==> config.mk <==
export PLATFORM = ihp-sg13g2
export DESIGN_NAME = multiplier_scheduler
export DESIGN_NICKNAME = d
export VERILOG_FILES = /design/src/rtl/multiplier_scheduler.sv
export SDC_FILE = /design/constraint.sdc
export NUM_CORES = 1
export LEC_CHECK = 0
export BUFFER_PORTS_ARGS = -buffer_cell sg13g2_buf_2
export CELL_PAD_IN_SITES_DETAIL_PLACEMENT = 0
export CELL_PAD_IN_SITES_GLOBAL_PLACEMENT = 1
export CORE_MARGIN = 18
export CORE_UTILIZATION = 30
export CTS_BUF_LIST = sg13g2_buf_4 sg13g2_buf_8 sg13g2_buf_16
export DETAILED_ROUTE_END_ITERATION = 10
export PLACE_DENSITY = 0.76
export SETUP_SLACK_MARGIN = 0.2
export SKIP_CTS_REPAIR_TIMING = 1
export SLEW_MARGIN = 20
export SYNTH_ARGS = -nofsm -noshare
export SYNTH_HDL_FRONTEND = slang
export SYNTH_SLANG_ARGS = --single-unit
==> constraint.sdc <==
create_clock -name clock -period 1.4 [get_ports clock]
set_input_delay 0.28 -clock clock [delete_from_list [all_inputs] [get_ports clock]]
set_output_delay 0.28 -clock clock [all_outputs]
set_load 0.02 [all_outputs]
==> src/rtl/multiplier_scheduler.sv <==
// multiplier_scheduler
//   Arbitrates two requesters onto a single pipelined Multiplier (fixed
//   LATENCY) and returns each result to its issuing requester, in issue
//   order, with the requester's destination tag attached.
//
//   A tracking pipeline of LATENCY+1 stages follows every issue. Stage 0 is
//   the issue cycle itself, so its valid bit doubles as mul_start. The last
//   stage feeds the response register, which lines up with the Multiplier's
//   output LATENCY edges after it samples the operands.
//
//   Build option:
//     MULTIPLIER_SCHEDULER_ROUND_ROBIN_EN - alternating grant between the
//     two requesters. When it is undefined, requester 0 has fixed priority
//     and no pointer state exists.
module multiplier_scheduler #(
  parameter int WIDTH     = 32,
  parameter int TAG_WIDTH = 5,
  parameter int LATENCY   = 6
) (
  input  logic                 clock,
  input  logic                 reset_n,
  input  logic                 flush,

  input  logic                 req0_valid,
  output logic                 req0_ready,
  input  logic [WIDTH-1:0]     req0_a,
  input  logic [WIDTH-1:0]     req0_b,
  input  logic [TAG_WIDTH-1:0] req0_tag,

  input  logic                 req1_valid,
  output logic                 req1_ready,
  input  logic [WIDTH-1:0]     req1_a,
  input  logic [WIDTH-1:0]     req1_b,
  input  logic [TAG_WIDTH-1:0] req1_tag,

  output logic                 mul_start,
  output logic [WIDTH-1:0]     mul_multiplicand,
  output logic [WIDTH-1:0]     mul_multiplier,
  input  logic [WIDTH-1:0]     mul_result,
  input  logic                 mul_overflow,

  output logic                 resp_valid,
  output logic                 resp_requester,
  output logic [TAG_WIDTH-1:0] resp_tag,
  output logic [WIDTH-1:0]     resp_result,
  output logic                 resp_overflow,

  output logic                 busy
);

  localparam int STAGES = LATENCY + 1;

  logic                 grant0;
  logic                 grant1;
  logic                 fire;
  logic                 fireReq;

  logic [STAGES-1:0]    trackValid;
  logic [STAGES-1:0]    trackReq;
  logic [TAG_WIDTH-1:0] trackTag [STAGES];

  logic                 respValidQ;

`ifdef MULTIPLIER_SCHEDULER_ROUND_ROBIN_EN
  // Points at the requester that wins the next tie.
  logic rrPtr;

  // Grant: pointed requester wins a tie, a lone requester always wins.
  always_comb begin
    // NOTE: defaults first so every path assigns both grants and no latch is inferred.
    grant0 = 1'b0;
    grant1 = 1'b0;
    if (req0_valid && req1_valid) begin
      grant0 = ~rrPtr;
      grant1 = rrPtr;
    end else begin
      grant0 = req0_valid;
      grant1 = req1_valid;
    end
  end

  // Pointer hands the next tie to whichever requester did not just transfer.
  always_ff @(posedge clock or negedge reset_n) begin
    if (!reset_n) begin
      rrPtr <= 1'b0;
    end else if (fire) begin
      rrPtr <= ~fireReq;
    end
  end
`else
  // Fixed priority: requester 0 wins whenever it is valid.
  assign grant0 = req0_valid;
  assign grant1 = req1_valid & ~req0_valid;
`endif

  // Ready is withheld during flush and while reset is asserted.
  assign req0_ready = grant0 & ~flush & reset_n;
  assign req1_ready = grant1 & ~flush & reset_n;

  // At most one ready is high, so it identifies the transferring requester.
  assign fire    = req0_ready | req1_ready;
  assign fireReq = req1_ready;

  // Operand registers: load on transfer, otherwise hold.
  always_ff @(posedge clock or negedge reset_n) begin
    if (!reset_n) begin
      // NOTE: non-blocking assignments so every register samples pre-edge values regardless of statement order.
      mul_multiplicand <= '0;
      mul_multiplier   <= '0;
    end else if (fire) begin
      mul_multiplicand <= fireReq ? req1_a : req0_a;
      mul_multiplier   <= fireReq ? req1_b : req0_b;
    end
  end

  // Tracking valid bits: shift one stage per edge; flush kills every stage.
  always_ff @(posedge clock or negedge reset_n) begin
    if (!reset_n) begin
      trackValid <= '0;
    end else if (flush) begin
      trackValid <= '0;
    end else begin
      trackValid <= {trackValid[STAGES-2:0], fire};
    end
  end

  // Tracking payload: requester and tag travel alongside their valid bit.
  always_ff @(posedge clock) begin
    // NOTE: payload registers carry no reset; the valid bit alone decides whether a stage means anything.
    trackReq    <= {trackReq[STAGES-2:0], fireReq};
    trackTag[0] <= fireReq ? req1_tag : req0_tag;
    for (int i = 1; i < STAGES; i++) begin
      trackTag[i] <= trackTag[i-1];
    end
  end

  // Response valid: one edge past the last tracking stage, suppressed by flush.
  always_ff @(posedge clock or negedge reset_n) begin
    if (!reset_n) begin
      respValidQ <= 1'b0;
    end else begin
      respValidQ <= trackValid[STAGES-1] & ~flush;
    end
  end

  // Response payload registers, aligned with respValidQ.
  always_ff @(posedge clock) begin
    resp_requester <= trackReq[STAGES-1];
    resp_tag       <= trackTag[STAGES-1];
  end

  assign mul_start     = trackValid[0];
  assign busy          = |trackValid;
  assign resp_valid    = respValidQ;
  assign resp_result   = mul_result;
  assign resp_overflow = mul_overflow;

endmodule

==> out/results.txt, run 1 <==
The worst hold path depth was 3. In the layout the commonest cells are buf_2 (234), a21oi_1 (128), dfrbpq_1 (119). The max-slew violation count was 0; the die extent in x was 226 um. CTS built an H-tree with a depth of 5.

The library cell used most frequently in the layout, excluding fill and tap cells, is buf_2. The tools report the number of instances in the placed design as 841. The run finished, with violations left. For this run, the detailed router's first-pass iteration total came to 4. The logs give 0 for the count of unresolved DRC violations after routing and 255 for the number of violations reported at the end of detailed-routing iteration 0.

The Metal4 routed wirelength came out at 392 um. After floorplanning, the core was divided into 49 placement rows. The worst hold slack across all endpoints came out at 84.7 ps.

The number of antenna violations at the first check in global routing is 0. By startpoint and endpoint, the worst setup path is classified as reg -> out. In this run the worst path has a maximum fanout of 2. The portion of the post-synthesis area used by sequential elements was 0.545; the routed wirelength normalized by instance count was 30.0 um. Detailed placement finished with a half-perimeter wire length of 21400 um. After synthesis, the mean cell area works out to 19.4 um^2.

For the worst flop-to-flop path, the logic depth is 2. The aggregate negative setup slack is 0 ps, and the count of synthesis-stage warnings from yosys is 1. In the post-synthesis netlist, the biggest area contributors are dfrbpq_1 (54%), a21oi_1 (11%), and3_1 (7.5%). Buffer type at the clock tree root: buf_8.

Setup violations remaining at the end of the flow were counted as 0. Clock sink count: 120. After detailed routing, the wire length on Metal2 is 14400 um.

On the final layout, the worst clock skew is 13.4 ps. The analysis attributes to cell leakage a power of 1.39 uW. The starting density of the core was 0.308; the combined global-route utilization of all metal layers was 0.0707. The final standard cell count with taps included and fillers excluded was 902. At the worst endpoint, the required time is 1120 ps. The logs give 284 for the number of I/O pins and 14400 um^2 for the total non-filler cell area in the finished layout.

Setup repair after global routing could not meet its margin everywhere. At the end of the flow, the number of nets in the layout was 1072. The area enclosed by the die boundary is 50900 um^2. Number of buffers created by CTS: 49.

At the later pin of the worst-skew pair, clock insertion delay measures 370 ps. The number of antenna diodes in the final layout is 0. Portion of synthesized cell area occupied by the leading cell type: 0.545. In this run the power density over the cells is 763 nW/um^2. The die is 226 um tall. For the count of maximum capacitance violations, the log shows 0. The worst setup path is launched from a register. The area of the core region is 35000 um^2, and the max-fanout violation count is 1. Counting every instance in the synthesized netlist gives 555. Buffers placed on the I/O ports in this run total 217.

The final critical path time including I/O delays and setup is 1180 ps, and the cell area after synthesis is 10800 um^2. The post-synthesis to final-layout area growth was 33.2%. The logs give 0 for the number of hold-slack violations in the final timing report and 900 ps for the critical path arrival. The tools report the total number of vias as 5090. TritonCTS built the clock tree. Based on the critical path, the design can be clocked at up to 0.850 GHz.

The first-pass GRT wire length was 40200 um; the number of synthesized register bits was 120. Across the VDD grid, the largest voltage drop is 5.33 mV. Global routing finished with a remaining overflow of 0. Total length of routed Metal3 wires: 12300 um.

The post-route fraction of the period consumed by the critical path came out at 0.840. The placed instances occupy a cell area of 12800 um^2. The type of the most critical hold path is in -> reg.

The final reports fail on max-fanout violations. The share of final-layout standard cells stronger than drive strength 1 is 0.328. The worst setup path is captured at a primary output. Counting the fill cells in the layout gives 2181. The maximum clock path buffer count was 3; the relative max-transition margin was 0.882.

The sum of routed wire length over all layers is 27100 um, and the routability congestion estimate is 0.576. Routed signal wires occupy layers up through Metal4. Of all cell types, the one taking the most synthesized area is dfrbpq_1. At the pin with the least slew margin, the transition time is 296 ps.

The number of global-route vias before repair was 5570; the clock slew at the register clock pins of the worst setup and hold paths was 20 ps. The number of distinct library cells after synthesis was 22. In this run the remaining antenna-violating nets after routing total 0.

Entering global routing, the biggest net connects 17 pins. After detailed routing, the number of vias per cell comes to 5.64. Across the placement rows, the number of tap cells is 0.
-- routing by layer --
layer   global-route usage  up-vias
Metal1                   -     2686
Metal2               0.171     2328
Metal3               0.116       76
Metal4             0.00112        0
Metal5                   0        -
-- metrics by stage --
step / setup WS [ps] / utilization / power (uW)
floorplan: 339 / - / 5780
global placement: 98.3 / 0.364 / 6260
detailed placement: -100 / 0.364 / 6270
CTS: 131 / 0.408 / 11100
global route: 135 / 0.410 / 11400
finish: 224 / 0.410 / 11000
-- cells in the mapped netlist --
| cell type | instances |
|---|---|
| a21oi_1 | 128 |
| dfrbpq_1 | 120 |
| and3_1 | 64 |
| nand3b_1 | 64 |
| o21ai_1 | 64 |
| buf_1 | 34 |
| buf_4 | 23 |
| buf_2 | 22 |
| buf_16 | 9 |
| nor2b_1 | 7 |
| mux2_1 | 5 |
| buf_8 | 4 |
| and2_1 | 2 |
| nand2_1 | 1 |
| nand2b_1 | 1 |
| nand2b_2 | 1 |
| nor2_2 | 1 |
| nor2b_2 | 1 |
| nor3_1 | 1 |
| nor4_1 | 1 |
| or2_1 | 1 |
| tiehi | 1 |
-- logic make-up after synthesis --
group	share of synthesized area
multiplexers	0.00841
AND/OR/NAND/NOR	0.166
AO/OA/AOI/OAI	0.161
buffers and inverters	0.119
flip-flops	0.545
other	0.000672
-- critical path: stages (launching register included) --
cell and delay (ps):
dfrbpq_2 180, nor4_2 150, nand2_1 90, buf_2 110
-- flip-flops by register name, indices dropped and copies added (netlist names) --
signal,count
trackTag,35
mul_multiplicand,32
mul_multiplier,32
trackReq,7
trackValid,7
resp_tag,5
resp_requester,1
resp_valid,1
-- final timing paths --
path / from / end / slack [ps]
max in group asynchronous: reset_n / mul_multiplicand[25] / 550
max reg2reg: mul_multiplicand[25] / mul_multiplicand[25] / 950
min in group asynchronous: reset_n / mul_multiplicand[9] / 170
max: trackValid[4] / busy / 220
min reg2reg: trackTag[0][2] / trackTag[1][2] / 180
min: req0_a[7] / mul_multiplicand[7] / 80
-- cell type report --
class,count,area [um^2],share of cell area
multi-input cells,342,3630,0.253
tie cells,48,348,0.0242
repair buffers,335,2960,0.206
clock buffers,49,1500,0.105
flip-flops and latches,120,5880,0.409
clock inverters,8,43.5,0.00303
-- report_power, final --
part           internal [uW]  total [uW]  switching (uW)
Combinational            483        1130             651
Sequential              4980        5100             117
Clock                   3400        4740            1340
Power figures use the tool's default switching activity.
==> inputs of run 2 (changes only) <==
ABC_AREA = 1   (was default)
PLACE_DENSITY = 0.8   (was 0.76)
clock period = 1.1 ns   (was 1.4 ns; I/O delays follow)
==> run 2 against run 1 <==
- the run still ends with max-fanout violations unresolved
- synthesized cell count up 7.7%
- critical path depth unchanged
- clock power up 26%
- flip-flop and latch count unchanged
- global-route usage down 0.35 points
- cell count up 6.8%
- register-to-register slack worse by 370 ps
- die area down 9.1%
- core utilization up 7.6 points
- routed wire length down 10%
- power up 36%
- sequential power up 34%
- critical path type unchanged
- critical endpoint unchanged
- largest power group unchanged
- highest routed layer unchanged
==> out/results.txt, run 2 <==
The run gives 0 (unchanged) as the number of hold-slack violations in the final timing report. The kind of cell with the highest combined delay on the critical path was simple AND/OR/NAND/NOR gates (unchanged). Cell chain of the critical path: nor4_2 -> nand2_1 -> buf_2 (unchanged). The worst path required time was 880 ps (was 1120 ps).

For the internal power of the cells, the log shows 12200 uW (was 8860 uW). The tools report the area of the core region as 31700 um^2 (was 35000 um^2). Commonest cells after routing, fill and taps aside: nand2_1 (321), buf_2 (164), buf_8 (117) (was buf_2 (234), a21oi_1 (128), dfrbpq_1 (119)). The total non-filler cell area in the finished layout is 15400 um^2 (was 14400 um^2), and the final clock skew is 6.27 ps (was 13.4 ps). The Metal4 routed wirelength is 359 um (was 392 um). The dominant cell type by area after synthesis is dfrbpq_1 (unchanged). The power density over the cells was 966 nW/um^2 (was 763 nW/um^2); the count of maximum capacitance violations was 0 (unchanged).

The buffer and inverter count on the worst path works out to 1 (unchanged). The leading register cell type out of synthesis is dfrbpq_1 (unchanged). The number of synthesized register bits was 120 (unchanged); the number of vias per cell was 4.89 (was 5.64). The logs give 0 (unchanged) for the number of nets with antenna violations after detailed routing and 0.303 (was 0.308) for the starting density of the core. The tools report the first-pass GRT wire length as 34400 um (was 40200 um). For the achievable clock frequency, the log shows 0.926 GHz.

The type of the most critical hold path was in -> reg (unchanged). Biggest regs: trackTag (35), mul_multiplicand (32), mul_multiplier (32) (unchanged). Largest cells by area after synthesis: dfrbpq_1 (61%), nand2_1 (24%), nand3_1 (6.0%) (was dfrbpq_1 (54%), a21oi_1 (11%), and3_1 (7.5%)). Most frequent cells after synthesis: nand2_1 (323), dfrbpq_1 (120), nand3_1 (64), buf_1 (41), buf_2 (26) (was a21oi_1 (128), dfrbpq_1 (120), and3_1 (64), nand3b_1 (64), o21ai_1 (64)). The least setup slack across all paths after layout is 19.5 ps (was 224 ps).

The area taken by multi-input logic gates was 3150 um^2 (was 3630 um^2); the post-route fraction of the period consumed by the critical path was 0.982. The worst slack at placement is -91.9 ps (was -100 ps), and the register cell area after layout is 6000 um^2 (was 5880 um^2). The critical-path maximum fanout came out at 2 (unchanged).

The flow ran to the end, but the final reports show violations. The type of destination of the critical path was a primary output (unchanged). The filler cell count in the final layout was 1869 (was 2181). The synthesized netlist cell count came out at 598 (was 555). The number of I/O pins was 284 (unchanged); the count of input and output buffers was 217 (unchanged). Area share of and/or/nand/nor cells after synthesis: 0.316 (was 0.166).

The tools report the number of violations reported at the end of detailed-routing iteration 0 as 110 (was 255). For the relative max-transition margin, the log shows 0.902 (was 0.882). The most common cell after layout, fill and taps aside was nand2_1 (was buf_2). For the part of the total power dissipated in the clock network, the log shows 0.401 (was 0.432). TritonCTS built the clock tree. Die extent in x: 215 um (was 226 um).

The worst hold slack across all endpoints is 45.1 ps (was 84.7 ps). Register bank with the most flops: trackTag (unchanged). Setup repair after global routing could not meet its margin everywhere. The combined global-route utilization of all metal layers is 0.0672 (was 0.0707).

The number of flip-flops in the largest register was 35 (unchanged); the sum of routed wire length over all layers was 24300 um (was 27100 um). The net switching component of the power came out at 2740 uW (was 2110 uW). The count of unresolved DRC violations after routing is 0 (unchanged), and the total iterations of the first detailed-routing run is 4 (unchanged).

The share of total power consumed by net switching is 0.184 (was 0.192), and the compound-gate portion of the synthesized area is 0 (was 0.161). The largest net degree at the start of global routing was 17 (unchanged); the half-perimeter wire length of the detailed placement result was 19000 um (was 21400 um). The mux cell area share after synthesis was 0.00943 (was 0.00841).

Total number of vias: 4712 (was 5090). The tools report the final count of negative-setup-slack endpoints as 0 (unchanged). The leakage power figure is 1.16 uW (was 1.39 uW), and the cell area after synthesis is 9620 um^2 (was 10800 um^2). The count of standard-cell rows came out at 47 (was 49). The buffer type at the clock tree root was buf_8 (unchanged). The clock slew at the register clock pins of the worst setup and hold paths was 20 ps (about the same). The clock latency on the worst-skew pair is 370 ps (about the same), and the total length of routed Metal3 wires is 10900 um (was 12300 um).

The tools report the max-slew violation count as 0 (unchanged). The area enclosed by the die boundary was 46300 um^2 (was 50900 um^2). The number of instances in the placed design is 884 (was 841).

Routed wirelength normalized by instance count: 25.3 um (was 30.0 um). The fraction of synthesized cell area in xor and xnor cells was 0 (unchanged); the maximum clock path buffer count was 3 (unchanged). The average instance area after synthesis is 16.1 um^2 (was 19.4 um^2). The number of buffers created by CTS came out at 49 (unchanged). The kind of start point of the critical path was a register (unchanged). Cell with the most instances after synthesis: nand2_1 (was a21oi_1). The run gives 860 ps (was 900 ps) as the critical path arrival. Violated checks: max-fanout violations (unchanged).

The fraction of power consumed by combinational cells came out at 0.140 (was 0.103). The portion of synthesized cell area occupied by the leading cell type is 0.611 (was 0.545). The number of antenna repair diodes was 0 (unchanged). The pin slew with the least headroom to its limit is 245 ps (was 296 ps), and the number of distinct library cells after synthesis is 16 (was 22). The logs give 1 (unchanged) for the count of synthesis-stage warnings from yosys and 12400 um^2 (was 12800 um^2) for the cell area after placement. The final critical path time including I/O delays and setup works out to 1080 ps.

The net count of the finished layout is 1133 (was 1072). The final global-route overflow total came out at 0 (unchanged). For the aggregate negative setup slack, the log shows 0 ps (unchanged). For the number of well taps, the log shows 0 (unchanged). Main combinational cell family by area after synthesis: simple AND/OR/NAND/NOR gates (unchanged).

The tools report the clock sink count as 120 (unchanged). The die outline height is 215 um (was 226 um), and the number of antenna violations at the first check in global routing is 0 (unchanged). Share of final-layout standard cells stronger than drive strength 1: 0.410 (was 0.328). The critical path start-end classification was reg -> out (unchanged). The part of the total power dissipated in sequential elements was 0.459 (was 0.465); the delay of the slowest cell on the worst path was 180 ps (about the same).

The max-fanout violation count is 1 (unchanged). The number of levels in the clock H-tree came out at 5 (unchanged). Routability congestion estimate: 0.576 (about the same). Peak supply drop: 8.28 mV (was 5.33 mV). The final standard cell count with taps included and fillers excluded is 963 (was 902). Post-synthesis to final-layout area growth: 60.4% (was 33.2%).

The portion of the post-synthesis area used by sequential elements is 0.611 (was 0.545), and the wire length the detailed router placed on Metal2 is 13100 um (was 14400 um). Number of global-route vias before repair: 5095 (was 5570). The library cell contributing the largest single delay on the critical path was dfrbpq_1 (was dfrbpq_2).
[run 2: changes by cell type in the layout (fill, tap and decap cells not counted), sizes merged]
cell,delta
nand3b,-63
nand2,+323
nor2b,-1
nand2b,-2
and2,-2
buf,-5
nand3,+64
or2,-1
a21oi,-128
and3,-64
inv,+4
o21ai,-64
[run 2: final timing paths]
path	start	end	slack, ps	cells after the start
setup / recovery	trackValid[1]	busy	20	3
hold / removal	req0_tag[2]	trackTag[0][2]	50	2
max in group asynchronous	reset_n	trackValid[3]	380	5
min in group asynchronous	reset_n	mul_multiplier[12]	140	2
hold reg to reg	trackTag[4][3]	trackTag[5][3]	190	0
setup reg to reg	mul_multiplicand[9]	mul_multiplicand[9]	580	3
[run 2: per-layer routing]
layer | up-vias | part of all wire | track usage
Metal5 | - | 0 | 0
Metal3 | 50 | 0.45 | 0.115
Metal4 | 0 | 0.015 | 0.00134
Metal1 | 2606 | - | -
Metal2 | 2056 | 0.54 | 0.156
[run 2: cells by family (layout without fill, tap and decap cells)]
| logic type | count (synthesis) | in the layout |
|---|---|---|
| muxes | 5 | 5 |
| other | 1 | 48 |
| buffers and inverters | 73 | 391 |
| and+or+nand+nor | 399 | 399 |
| DFF | 120 | 120 |
[run 2: layout make-up]
class	count	share of cell area
clock buffers	49	0.0974
tie cells	48	0.0226
multi-input cells	404	0.204
clock inverters	8	0.00282
inverters	4	0.00259
repair buffers	330	0.282
flip-flops and latches	120	0.389
[run 2: power by group through the flow]
stage,sequential [uW],clock [uW],combinational (uW)
finish,6850,5980,2090
global route,6880,6330,2240
CTS,6660,6090,1470
detailed placement,6690,0,1470
global placement,6690,0,1460
floorplan,6900,0,480
[run 2: per-stage QoR]
step,total power (uW),utilization
finish,14900,0.487
global route,15500,0.487
floorplan,7380,-
global placement,8150,0.391
detailed placement,8160,0.392
CTS,14200,0.441
==> inputs of run 3 (changes only) <==
PLACE_DENSITY = 0.83   (was 0.8)
clock period = 0.9 ns   (was 1.1 ns; I/O delays follow)
==> run 3 against run 2 <==
- the run ends with max-fanout violations, negative setup slack unresolved
- die area unchanged
- core utilization up 4.4 points
- cell area up 9.1%
- power up 25%
- non-clock buffer count up 21
- setup slack worse by 200 ps
- critical path type unchanged
- critical endpoint unchanged
==> out/results.txt, run 3 (synthesis results as in run 2) <==
The tools report the aggregate negative setup slack as -180 ps (was 0 ps). The critical path start-end classification was reg -> out (unchanged). Violated checks: max-fanout violations, negative setup slack (was max-fanout violations). For the number of antenna repair diodes, the log shows 0 (unchanged). The run gives 984 (was 963) as the final standard cell count with taps included and fillers excluded. The number of buffers created by CTS is 49 (unchanged), and the post-route fraction of the period consumed by the critical path is 1.20. TritonCTS built the clock tree. The starting density of the core was 0.303 (unchanged). The largest net degree at the start of global routing was 17 (unchanged); the worst path required time was 720 ps (was 880 ps). The max-fanout violation count is 1 (unchanged), and the global routing Metal2 resource utilization is 0.166 (was 0.156). The pin slew with the least headroom to its limit is 253 ps (was 245 ps), and the clock latency on the worst-skew pair is 370 ps (about the same). For the least setup slack across all paths after layout, the log shows -180 ps (was 19.5 ps).

The register cell area after layout came out at 6000 um^2 (about the same). The area taken by multi-input logic gates is 3430 um^2 (was 3150 um^2). The tools report the leakage power figure as 1.12 uW (was 1.16 uW). The kind of start point of the critical path is a register (unchanged).

The relative max-transition margin came out at 0.899 (was 0.902). The count of maximum capacitance violations was 0 (unchanged). The internal power of the cells is 15200 uW (was 12200 uW), and the maximum clock path buffer count is 3 (unchanged). The combined global-route utilization of all metal layers was 0.0655 (was 0.0672); the final critical path time including I/O delays and setup was 1080 ps. For the part of the total power dissipated in sequential elements, the log shows 0.448 (was 0.459).

The total number of vias came out at 4758 (was 4712). The net count of the finished layout came out at 1154 (was 1133). Biggest regs: trackTag (35), mul_multiplicand (32), mul_multiplier (32) (unchanged). The logs give 900 ps (was 860 ps) for the critical path arrival and 25200 um (was 24300 um) for the sum of routed wire length over all layers.

Type of the most critical hold path: in -> reg (unchanged). The total iterations of the first detailed-routing run was 4 (unchanged). The tools report the buffer type at the clock tree root as buf_8 (unchanged). The share of final-layout standard cells stronger than drive strength 1 was 0.496 (was 0.410); the buffer and inverter count on the worst path was 1 (unchanged).

The total length of routed Metal3 wires was 10000 um (was 10900 um). The power density over the cells is 1110 nW/um^2 (was 966 nW/um^2), and the area of the core region is 31700 um^2 (unchanged). The count of input and output buffers was 217 (unchanged). Commonest cells after routing, fill and taps aside: nand2_1 (246), buf_2 (154), buf_8 (132) (was nand2_1 (321), buf_2 (164), buf_8 (117)). Cell chain of the critical path: nor4_2 -> nand2_2 -> buf_8 (was nor4_2 -> nand2_1 -> buf_2). The kind of cell with the highest combined delay on the critical path is simple AND/OR/NAND/NOR gates (unchanged).

The number of levels in the clock H-tree was 5 (unchanged). Routed wirelength normalized by instance count: 25.6 um (was 25.3 um). The run gives 33700 um (was 34400 um) as the first-pass GRT wire length. Final global-route overflow total: 0 (unchanged). The part of the total power dissipated in the clock network was 0.392 (was 0.401); the number of I/O pins was 284 (unchanged). The number of flip-flops in the largest register is 35 (unchanged), and the count of unresolved DRC violations after routing is 0 (unchanged).

Number of global-route vias before repair: 4899 (was 5095). The filler cell count in the final layout is 1753 (was 1869). The fraction of power consumed by combinational cells came out at 0.160 (was 0.140).

The share of total power consumed by net switching is 0.188 (was 0.184). Most common cell after layout, fill and taps aside: nand2_1 (unchanged). Setup repair after global routing could not meet its margin everywhere. The final count of negative-setup-slack endpoints is 1 (was 0), and the routability congestion estimate is 0.566 (was 0.576). The number of violations reported at the end of detailed-routing iteration 0 is 173 (was 110). The number of antenna violations at the first check in global routing is 0 (unchanged), and the net switching component of the power is 3520 uW (was 2740 uW).

The logs give 18300 um (was 19000 um) for the half-perimeter wire length of the detailed placement result and 877 (was 884) for the number of instances in the placed design. For the number of well taps, the log shows 0 (unchanged). The clock sink count is 120 (unchanged).

The run gives 29.7 mV (was 8.28 mV) as the peak supply drop. Global routing's busiest layer: Metal2 (unchanged). Critical-path maximum fanout: 2 (unchanged). The post-synthesis to final-layout area growth came out at 75.0% (was 60.4%). The die extent in x works out to 215 um (unchanged). The logs give 0.000575 (was 0.00134) for the Metal4 routing resource usage after global routing and 14800 um (was 13100 um) for the wire length the detailed router placed on Metal2.

The max-slew violation count came out at 0 (unchanged). The area enclosed by the die boundary was 46300 um^2 (unchanged). The worst hold slack across all endpoints is 34.5 ps (was 45.1 ps), and the utilization after layout is 0.531 (was 0.487). The run gives 0 (unchanged) as the number of nets with antenna violations after detailed routing.

Library cell contributing the largest single delay on the critical path: dfrbpq_1 (unchanged). The logs give 47 (unchanged) for the count of standard-cell rows and 10.4 ps (was 6.27 ps) for the final clock skew. For this run, the top clock speed supported by timing is 0.926 GHz.

The number of vias per cell works out to 4.84 (was 4.89). The flow ran to the end, but the final reports show violations. Die outline height: 215 um (unchanged). The logs give 0 (unchanged) for the number of hold-slack violations in the final timing report and 0.102 (was 0.115) for the Metal3 usage.

The run gives 382 um (was 359 um) as the Metal4 routed wirelength. The tools report the type of destination of the critical path as a primary output (unchanged). The delay of the slowest cell on the worst path works out to 190 ps (was 180 ps).

The register bank with the most flops is trackTag (unchanged). The clock slew at the register clock pins of the worst setup and hold paths was 20 ps (about the same).
run 3: changes by cell type in the layout (fill, tap and decap cells not counted), moves of 10 or more:
cell     delta
buf_16     +21
nand2_1    -75
buf_2      -10
buf_8      +15
nand2_2    +75
buf_4      -10
run 3: final cells by class:
type	count	share of cell area
tie cells	48	0.0207
inverters	4	0.00259
clock inverters	8	0.00259
multi-input cells	404	0.204
flip-flops and latches	120	0.356
repair buffers	351	0.325
clock buffers	49	0.0893
run 3: stage by stage:
| stage | power, uW | setup slack, ps | area, um^2 |
|---|---|---|---|
| after floorplan | 9040 | 22.7 | 10000 |
| after global placement | 9960 | -166 | 12400 |
| after detailed placement | 9980 | -189 | 12400 |
| after CTS | 17400 | -187 | 14000 |
| after global routing | 19300 | -265 | 16800 |
| final | 18700 | -180 | 16800 |
run 3: worst paths after layout:
| kind | start | end | slack [ps] | depth (start not counted) |
|---|---|---|---|---|
| max in group asynchronous | reset_n | mul_multiplicand[20] | 320 | 4 |
| min reg2reg | trackTag[4][4] | trackTag[5][4] | 180 | 0 |
| min in group asynchronous | reset_n | mul_multiplier[2] | 90 | 2 |
| max reg2reg | mul_multiplicand[9] | mul_multiplicand[9] | 400 | 3 |
| max | trackValid[4] | busy | -180 | 3 |
| min | req0_tag[1] | trackTag[0][1] | 30 | 2 |
run 3: per-layer routing:
| layer | vias to the layer above | part of all wire |
|---|---|---|
| Metal3 | 52 | 0.40 |
| Metal4 | 0 | 0.015 |
| Metal5 | - | 0 |
| Metal1 | 2653 | - |
| Metal2 | 2053 | 0.59 |
run 3: power groups by stage:
stage	Combinational (uW)	Clock, uW	Sequential, uW
final	2990	7330	8370
after global routing	3180	7700	8410
after CTS	1820	7420	8130
after detailed placement	1810	0	8170
after global placement	1790	0	8170
after floorplan	601	0	8440
